[src/rtl/dm_pkg.sv]
// Shared types and constants for the data-memory arbiter.
// Size codes, FSM states, port ids and the latched request.
package dm_pkg;

  localparam int DM_WORDS_DEF = 4096;
  localparam int ADDR_W_DEF   = 12;

  localparam logic [2:0] SZ_WORD = 3'b000;
  localparam logic [2:0] SZ_HALF = 3'b001;
  localparam logic [2:0] SZ_BYTE = 3'b010;

  typedef enum logic [1:0] {
    IDLE  = 2'd0,
    CHECK = 2'd1,
    RESP  = 2'd2
  } state_t;

  typedef enum logic {
    PORT_C = 1'b0,
    PORT_D = 1'b1
  } port_t;

  typedef struct packed {
    port_t       port;
    logic        we;
    logic [2:0]  size;
    logic        uns;
    logic [31:0] addr;
    logic [31:0] wdata;
  } req_t;

endpackage

[src/rtl/dm_lane_unit.sv]
// Byte-lane steering for one access: store enables and
// replication, load lane extraction and extension.
module dm_lane_unit
  import dm_pkg::*;
(
  input  logic [2:0]  size,
  input  logic [1:0]  addr_lo,
  input  logic [31:0] wdata,
  input  logic [31:0] rdata,
  input  logic        uns,
  output logic [3:0]  be,
  output logic [31:0] wdata_rep,
  output logic [31:0] rdata_ext,
  output logic        misalign
);

  logic [7:0]  lane_b;
  logic [15:0] lane_h;

  assign lane_b = rdata[{addr_lo, 3'b000} +: 8];
  assign lane_h = addr_lo[1] ? rdata[31:16] : rdata[15:0];

  // Decode size; misalign also covers illegal size codes.
  always_comb begin
    be        = 4'h0;
    wdata_rep = 32'h0;
    rdata_ext = 32'h0;
    misalign  = 1'b0;
    unique case (1'b1)
      size == SZ_WORD: begin
        be        = 4'hF;
        wdata_rep = wdata;
        rdata_ext = rdata;
        misalign  = addr_lo != 2'b00;
      end
      size == SZ_HALF: begin
        be        = addr_lo[1] ? 4'hC : 4'h3;
        wdata_rep = {2{wdata[15:0]}};
        rdata_ext = uns ? {16'h0, lane_h}
                        : {{16{lane_h[15]}}, lane_h};
        misalign  = addr_lo[0];
      end
      size == SZ_BYTE: begin
        be        = 4'b0001 << addr_lo;
        wdata_rep = {4{wdata[7:0]}};
        rdata_ext = uns ? {24'h0, lane_b}
                        : {{24{lane_b[7]}}, lane_b};
      end
      default: misalign = 1'b1;
    endcase
  end

endmodule

[src/rtl/dm_arbiter.sv]
// Round-robin sharing of the data-memory SRAM between
// the CPU MEM stage (c) and the bridge/DMA port (d).
module dm_arbiter
  import dm_pkg::*;
#(
  parameter int DM_WORDS = DM_WORDS_DEF,
  parameter int ADDR_W   = ADDR_W_DEF
) (
  input  logic              clk,
  input  logic              reset,
  input  logic              c_req,
  input  logic              c_we,
  input  logic [2:0]        c_size,
  input  logic              c_uns,
  input  logic [31:0]       c_addr,
  input  logic [31:0]       c_wdata,
  output logic              c_done,
  output logic [31:0]       c_rdata,
  output logic              c_err,
  input  logic              d_req,
  input  logic              d_we,
  input  logic [2:0]        d_size,
  input  logic              d_uns,
  input  logic [31:0]       d_addr,
  input  logic [31:0]       d_wdata,
  output logic              d_done,
  output logic [31:0]       d_rdata,
  output logic              d_err,
  output logic              mem_en,
  output logic [3:0]        mem_be,
  output logic [ADDR_W-1:0] mem_addr,
  output logic [31:0]       mem_wdata,
  input  logic [31:0]       mem_rdata
);

  state_t      state;
  req_t        req;
  req_t        pick;
  port_t       last_grant;
  logic        r_err;
  logic        grant_d;
  logic        misalign;
  logic        range_err;
  logic        fault;
  logic        access;
  logic [3:0]  be;
  logic [31:0] wrep;
  logic [31:0] rext;
  logic [31:0] rdata_q;

  dm_lane_unit u_lane (
    .size      (req.size),
    .addr_lo   (req.addr[1:0]),
    .wdata     (req.wdata),
    .rdata     (mem_rdata),
    .uns       (req.uns),
    .be        (be),
    .wdata_rep (wrep),
    .rdata_ext (rext),
    .misalign  (misalign)
  );

  assign range_err = (req.addr[31:ADDR_W+2] != '0) ||
                     (req.addr[31:2] >= 30'(DM_WORDS));
  assign fault     = misalign | range_err;

  // d wins only alone or when c was served last.
  assign grant_d = d_req & (~c_req | (last_grant == PORT_C));

  // Snapshot of the winning port's fields.
  always_comb begin
    pick = '0;
    if (grant_d) begin
      pick.port  = PORT_D;
      pick.we    = d_we;
      pick.size  = d_size;
      pick.uns   = d_uns;
      pick.addr  = d_addr;
      pick.wdata = d_wdata;
    end else begin
      pick.port  = PORT_C;
      pick.we    = c_we;
      pick.size  = c_size;
      pick.uns   = c_uns;
      pick.addr  = c_addr;
      pick.wdata = c_wdata;
    end
  end

  // A reset landing in CHECK must not reach the SRAM.
  assign access    = (state == CHECK) & ~fault & ~reset;
  assign mem_en    = access;
  assign mem_be    = (access & req.we) ? be : 4'h0;
  assign mem_addr  = access ? req.addr[ADDR_W+1:2] : '0;
  assign mem_wdata = (access & req.we) ? wrep : 32'h0;

  assign rdata_q = (state == RESP && !r_err && !req.we)
                   ? rext : 32'h0;
  assign c_rdata = (req.port == PORT_C) ? rdata_q : 32'h0;
  assign d_rdata = (req.port == PORT_D) ? rdata_q : 32'h0;

  // Access sequencer: IDLE latches, CHECK probes, RESP answers.
  always_ff @(posedge clk) begin
    if (reset) begin
      state      <= IDLE;
      req        <= '0;
      last_grant <= PORT_D;
      r_err      <= 1'b0;
      c_done     <= 1'b0;
      c_err      <= 1'b0;
      d_done     <= 1'b0;
      d_err      <= 1'b0;
    end else begin
      c_done <= 1'b0;
      c_err  <= 1'b0;
      d_done <= 1'b0;
      d_err  <= 1'b0;
      case (state)
        IDLE: begin
          if (c_req | d_req) begin
            req   <= pick;
            state <= CHECK;
          end
        end
        CHECK: begin
          r_err <= fault;
          if (req.port == PORT_C) begin
            c_done <= 1'b1;
            c_err  <= fault;
          end else begin
            d_done <= 1'b1;
            d_err  <= fault;
          end
          state <= RESP;
        end
        RESP: begin
          last_grant <= req.port;
          state      <= IDLE;
        end
        default: state <= IDLE;
      endcase
    end
  end

endmodule

[config.mk]
export PLATFORM = ihp-sg13g2
export DESIGN_NAME = dm_arbiter
export DESIGN_NICKNAME = d
export VERILOG_FILES = /design/src/rtl/dm_pkg.sv /design/src/rtl/dm_lane_unit.sv /design/src/rtl/dm_arbiter.sv
export SDC_FILE = /design/constraint.sdc
export NUM_CORES = 1
export LEC_CHECK = 0
export BUFFER_PORTS_ARGS = -buffer_cell sg13g2_buf_4
export CORE_ASPECT_RATIO = 1.4
export CORE_MARGIN = 24
export CORE_UTILIZATION = 50
export CTS_BUF_LIST = sg13g2_buf_8
export CTS_CLUSTER_DIAMETER = 50
export DETAILED_ROUTE_END_ITERATION = 8
export GPL_TIMING_DRIVEN = 1
export PLACE_DENSITY = 0.82
export SLEW_MARGIN = 20
export SYNTH_ARGS = -nofsm -noshare
export SYNTH_HDL_FRONTEND = slang
export SYNTH_HIERARCHICAL = 1
export SYNTH_SLANG_ARGS = --single-unit
[constraint.sdc]
create_clock -name clk -period 3.59 [get_ports clk]
set_clock_uncertainty 0.05 [all_clocks]
set_input_delay 0.359 -clock clk [delete_from_list [all_inputs] [get_ports clk]]
set_output_delay 0.359 -clock clk [all_outputs]
set_load 0.1 [all_outputs]
==> impl_metrics.ini, run 1 <==
[detailed_routing]
drc = 0
antenna_left = 0
first_iter_violations = 403
drt-total-wl_mm = 34.9
first_pass_iters = 4
num_vias = 7190
routedWlPerCell_um = 28.6
via_per_inst = 5.90

[timing]
relSlewSlack = 0.814
drv_fanout = 1
slew_viol_final = 0
tightest_slew_ns = 0.467
tns_ns = 0
fmax_mhz = 422
finalSetupViolCount = 0
rsz0062_at_grt = false
fin_crit_sh = 0.660
timing.final.crit_period_ns = 2.37
hold_viol_final = 0

[power_and_ir_drop]
ir_worst_vdd_uv = 3160
p_int_mw = 1.90
pwr-share-seq = 0.536
clkPwrFrac = 0.227
pwr_density_cell_mw_per_mm2 = 153
p_sw_frac = 0.241
power.leakage_nw = 490
p_sw_uw = 603
p_comb_frac = 0.237

[die]
num_rows = 46
num_io_pins = 291
initial_core_util = 0.517
die_h_um = 227
n_tap_cell = 0
die_w_um = 176
coreArea_mm2 = 0.0222
dieArea_mm2 = 0.0400

[final_layout]
antennaDiodeCount = 0
fin_cells = 1219
area_growth_pct = 42.6
stdcell_area_mm2 = 0.0164
final_core_util = 0.737
fin_nets = 1393
drive_gt1_frac = 0.263

[place]
portBuffers = 290
place_inst = 1200
postPlaceCellArea_mm2 = 0.0160
dp_hpwl_mm = 30.5
place.gp.congestion = 0.643

[yosys]
postSynthAreaPerCell_um2 = 14.3
synth-seq-cells = 78
synth_area_mm2 = 0.0115
synth_top_area_frac = 0.333
post_synth_num_cell_types = 34
ys.flop_type = dfrbpq_1
yosysWarnings = 4
synth_seq_area_share = 0.333
synth_area_leaders = dfrbpq_1 (33%), o21ai_1 (14%), a21oi_1 (9.6%)
synth_top_area_cell = dfrbpq_1
netlist_instances = 802

[grt]
grt_pass1_vias = 7011
grtUsageTotal = 0.115
grt_pass1_wl_mm = 50.9
gr-total-overflow = 0
grt_max_degree = 17
antenna_found_initial = 0

[setup_path]
cp_max_fo = 8
cp_data_required_time_ns = 3.18
start_kind = flop
crit_arrival_ns = 1.96
worst_setup_path_end_kind = output port
setup.worst_path.class = reg2out

[status]
outcome = complete, but fails checks
violations = fanout limit

[clock_network]
cts_tree = done
cts-hold-fix-buffers = 0
root_buffer = buf_8
cts_setup_buffers = 0
clk_pin_slew_ns = 0.03
ctsResizeCount = 0
clk_path_buf_depth = 2
clock_sinks = 78
clk_latency_ns = 0.22
cts_max_level = 4
numCtsBuffers = 17

[hold_path]
hold_path.class = in2reg

[run]
cap_violations = 0
[routing by layer]
layer / routed length, um / track usage / up-vias
Metal2: 17700 / 0.290 / 3302
Metal5: 13 / 0 / -
Metal3: 15700 / 0.178 / 207
Metal1: - / - / 3679
Metal4: 1460 / 0.00405 / 2
[Yosys cell counts (7+ instances only)]
| library cell | number |
|---|---|
| nand3b_1 | 70 |
| buf_1 | 40 |
| nor2b_1 | 7 |
| o21ai_1 | 173 |
| and3_1 | 21 |
| nand3_1 | 8 |
| nand2_1 | 38 |
| mux2_1 | 23 |
| and2_1 | 73 |
| buf_2 | 21 |
| and4_1 | 36 |
| a21o_1 | 7 |
| a21oi_1 | 121 |
| dfrbpq_1 | 78 |
| buf_8 | 16 |
| inv_1 | 14 |
| buf_4 | 9 |
| nor2_1 | 13 |
[registers in the layout (all words and copies together), names as in the netlist]
name        cells
d_err           1
state           2
req            70
c_err           1
r_err           1
c_done          1
d_done          1
last_grant      1
[final timing paths]
| kind | start | end | slack (ns) | cells after the start |
|---|---|---|---|---|
| worst max-delay path | req[65] | mem_wdata[29] | 1.22 | 10 |
| worst min-delay path | reset | req[69] | 0.22 | 2 |
| worst max register to register | state[1] | req[22] | 1.84 | 8 |
| worst min register to register | req[41] | req[41] | 0.28 | 2 |
[cell type report]
cell class / count / area [um^2]
Clock buffer: 17 / 401
Clock inverter: 2 / 10.9
Fill cell: 1085 / 5840
Inverter: 15 / 83.5
Multi-Input combinational cell: 618 / 6400
Sequential cell: 78 / 3820
Tie cell: 78 / 566
Timing Repair Buffer: 411 / 5090
[worst max-delay path, stage by stage, from the launching register on]
cell and delay, ns:
dfrbpq_1 0.27, nor2_1 0.10, o21ai_1 0.10, nand2_1 0.09, nor4_1 0.15, nand2_2 0.11, nor2_2 0.19, buf_1 0.19
buf_1 0.16, and4_1 0.19, buf_4 0.17
[cell usage in the layout (no fill, tap or decap), types with 7 or more instances in the layout]
cell	instances
buf_1	121
mux2_1	23
and3_1	21
a21oi_1	121
tiehi	78
and4_1	36
buf_4	290
nor2b_1	7
dfrbpq_1	78
nor2_1	13
nand3b_1	70
o21ai_1	173
and2_1	73
a21o_1	7
inv_1	16
nand2_1	38
buf_8	17
nand3_1	8
[cells by family (layout without fill, tap and decap cells)]
group / after synthesis / in the layout / synth area share
AOI/OAI and AO/OA: 306 / 306 / 0.245
buffers and inverters: 105 / 445 / 0.109
DFF: 78 / 78 / 0.333
muxes: 24 / 24 / 0.0397
other: 1 / 78 / 0.000632
and+or+nand+nor: 288 / 288 / 0.272
[power by group through the flow]
stage	clock network (mW)	logic [mW]	registers, mW
floorplan	0	0.395	1.33
global placement	0	0.579	1.35
global route	0.609	0.650	1.35
detailed placement	0	0.585	1.35
CTS	0.575	0.588	1.34
finish	0.567	0.593	1.34
[through the flow]
step	setup WS, ns	total power [mW]	hold slack, ns
2_1_floorplan	1.24	1.73	0.240
3_3_place_gp	1.54	1.93	0.271
3_5_place_dp	1.50	1.93	0.271
4_1_cts	1.24	2.50	0.208
5_1_grt	1.01	2.61	0.200
6_report	1.22	2.50	0.223
Note: power is estimated with default switching activity, not from simulation.
==> run 2, diff against run 1 <==
==> constraint.sdc (replaced) <==
create_clock -name clk -period 2.4 [get_ports clk]
set_clock_uncertainty 0.05 [all_clocks]
set_input_delay 0.24 -clock clk [delete_from_list [all_inputs] [get_ports clk]]
set_output_delay 0.24 -clock clk [all_outputs]
set_load 0.1 [all_outputs]
==> impl_metrics.ini, run 2 (synthesized netlist as in run 1, its figures left out) <==
[status]
outcome = complete, but fails checks
violations = fanout limit

[detailed_routing]
routedWlPerCell_um = 28.8
drt-total-wl_mm = 35.5
first_pass_iters = 5
via_per_inst = 5.88
antenna_left = 0
first_iter_violations = 398
num_vias = 7235
drc = 0

[setup_path]
crit_path_end = mem_wdata[21]
crit_arrival_ns = 1.94
critPathLaunch = req[66]
cp_max_fo = 8
r2r_cells = 7
cp_data_required_time_ns = 2.11
r2r_start = state[1]
r2r_slack_ns = 0.87
start_kind = flop
worstReg2RegEnd = req[17]
setup.worst_path.class = reg2out
worst_setup_path_end_kind = output port

[place]
portBuffers = 290
place_ws_ns = 0.371
place.gp.congestion = 0.649
dp_hpwl_mm = 30.6

[timing]
fmax_mhz = 449
slew_viol_final = 0
worst_slack_ns = 0.173
tightest_slew_ns = 0.345
timing.final.crit_period_ns = 2.23
hold_viol_final = 0
finalSetupViolCount = 0
relSlewSlack = 0.862
tns_ns = 0
fin_crit_sh = 0.928
drv_fanout = 1
rsz0062_at_grt = false

[clock_network]
cts_max_level = 4
clock_sinks = 78
clk_path_buf_depth = 2
clk_pin_slew_ns = 0.03
numCtsBuffers = 17
root_buffer = buf_8
clk_latency_ns = 0.22
cts_tree = done

[final_layout]
area_growth_pct = 43.4
final_core_util = 0.741
final_common_cell = buf_4
drive_gt1_frac = 0.263
largest_register_ff_count = 70
final_cell_mix = buf_4 (290), o21ai_1 (173), buf_1 (129)
fin_nets = 1405
top_register = req
reg_top3 = req: 70 flops, state: 2 flops
antennaDiodeCount = 0

[die]
n_tap_cell = 0
num_rows = 46
die_h_um = 227
dieArea_mm2 = 0.0400
num_io_pins = 291
die_w_um = 176
coreArea_mm2 = 0.0222
initial_core_util = 0.517

[hold_path]
hold_path.class = in2reg

[grt]
antenna_found_initial = 0
grtUsageTotal = 0.116
gr-total-overflow = 0
grt_pass1_vias = 7118
grt_max_degree = 17
grt_pass1_wl_mm = 51.5

[run]
cap_violations = 0

[power_and_ir_drop]
power.leakage_nw = 480
ir_worst_vdd_uv = 4480
report.power.total_mw = 3.75
pwr_density_cell_mw_per_mm2 = 228
## run 2: changes by cell type in the layout (fill, tap and decap cells not counted), sizes merged
cell  before  now
buf      428  440
## run 2: cell type report
| type | instances | area (um^2) |
|---|---|---|
| Inverter | 15 | 83.5 |
| Clock buffer | 17 | 401 |
| Sequential cell | 78 | 3820 |
| Timing Repair Buffer | 423 | 5180 |
| Fill cell | 1088 | 5740 |
| Clock inverter | 2 | 10.9 |
| Tie cell | 78 | 566 |
| Multi-Input combinational cell | 618 | 6400 |
## run 2: metal layers
layer	wire length, um	vias to the layer above	GRT usage	part of all wire
Metal3	15500	226	0.176	0.44
Metal1	-	3705	-	-
Metal5	0	-	0	0
Metal4	1750	0	0.00585	0.049
Metal2	18200	3304	0.297	0.51
## run 2: how the worst min path moves through the flow
stage / start / to / slack (ns) / cells past startpoint
finish: reset / req[69] / 0.10 / 2
global route: reset / req[69] / 0.08 / 2
CTS: reset / req[69] / 0.08 / 2
detailed placement: req[38] / req[38] / 0.28 / 2
global placement: last_grant / last_grant / 0.27 / 2
floorplan: req[69] / c_done / 0.24 / 1
## run 2: critical path, cell delays in order, from the launching register on
cell,delay [ns]
dfrbpq_1,0.26
inv_1,0.14
o21ai_1,0.07
nand2_1,0.09
nor4_1,0.15
nand2_2,0.10
nor2_2,0.17
buf_2,0.19
buf_1,0.17
and4_1,0.19
buf_4,0.17
## run 2: power by group
| group | switching (mW) | internal, mW |
|---|---|---|
| logic | 0.500 | 0.400 |
| registers | 0.0745 | 1.93 |
| clock network | 0.334 | 0.517 |
| total | 0.909 | 2.84 |
## run 2: repair_timing
action / CTS / global route
endpoints found under the setup margin: 0 / 22
setup buffers: 0 / 2
hold buffers: 0 / 0
resized for setup: 0 / 1
## run 2: metrics by stage
step	cell area (um^2)	std cells	hold WS, ns
final	16500	1231	0.103
after floorplan	12000	879	0.240
after global routing	16500	1231	0.0765
after CTS	16400	1229	0.0835
after detailed placement	16000	1210	0.276
after global placement	16000	1210	0.266
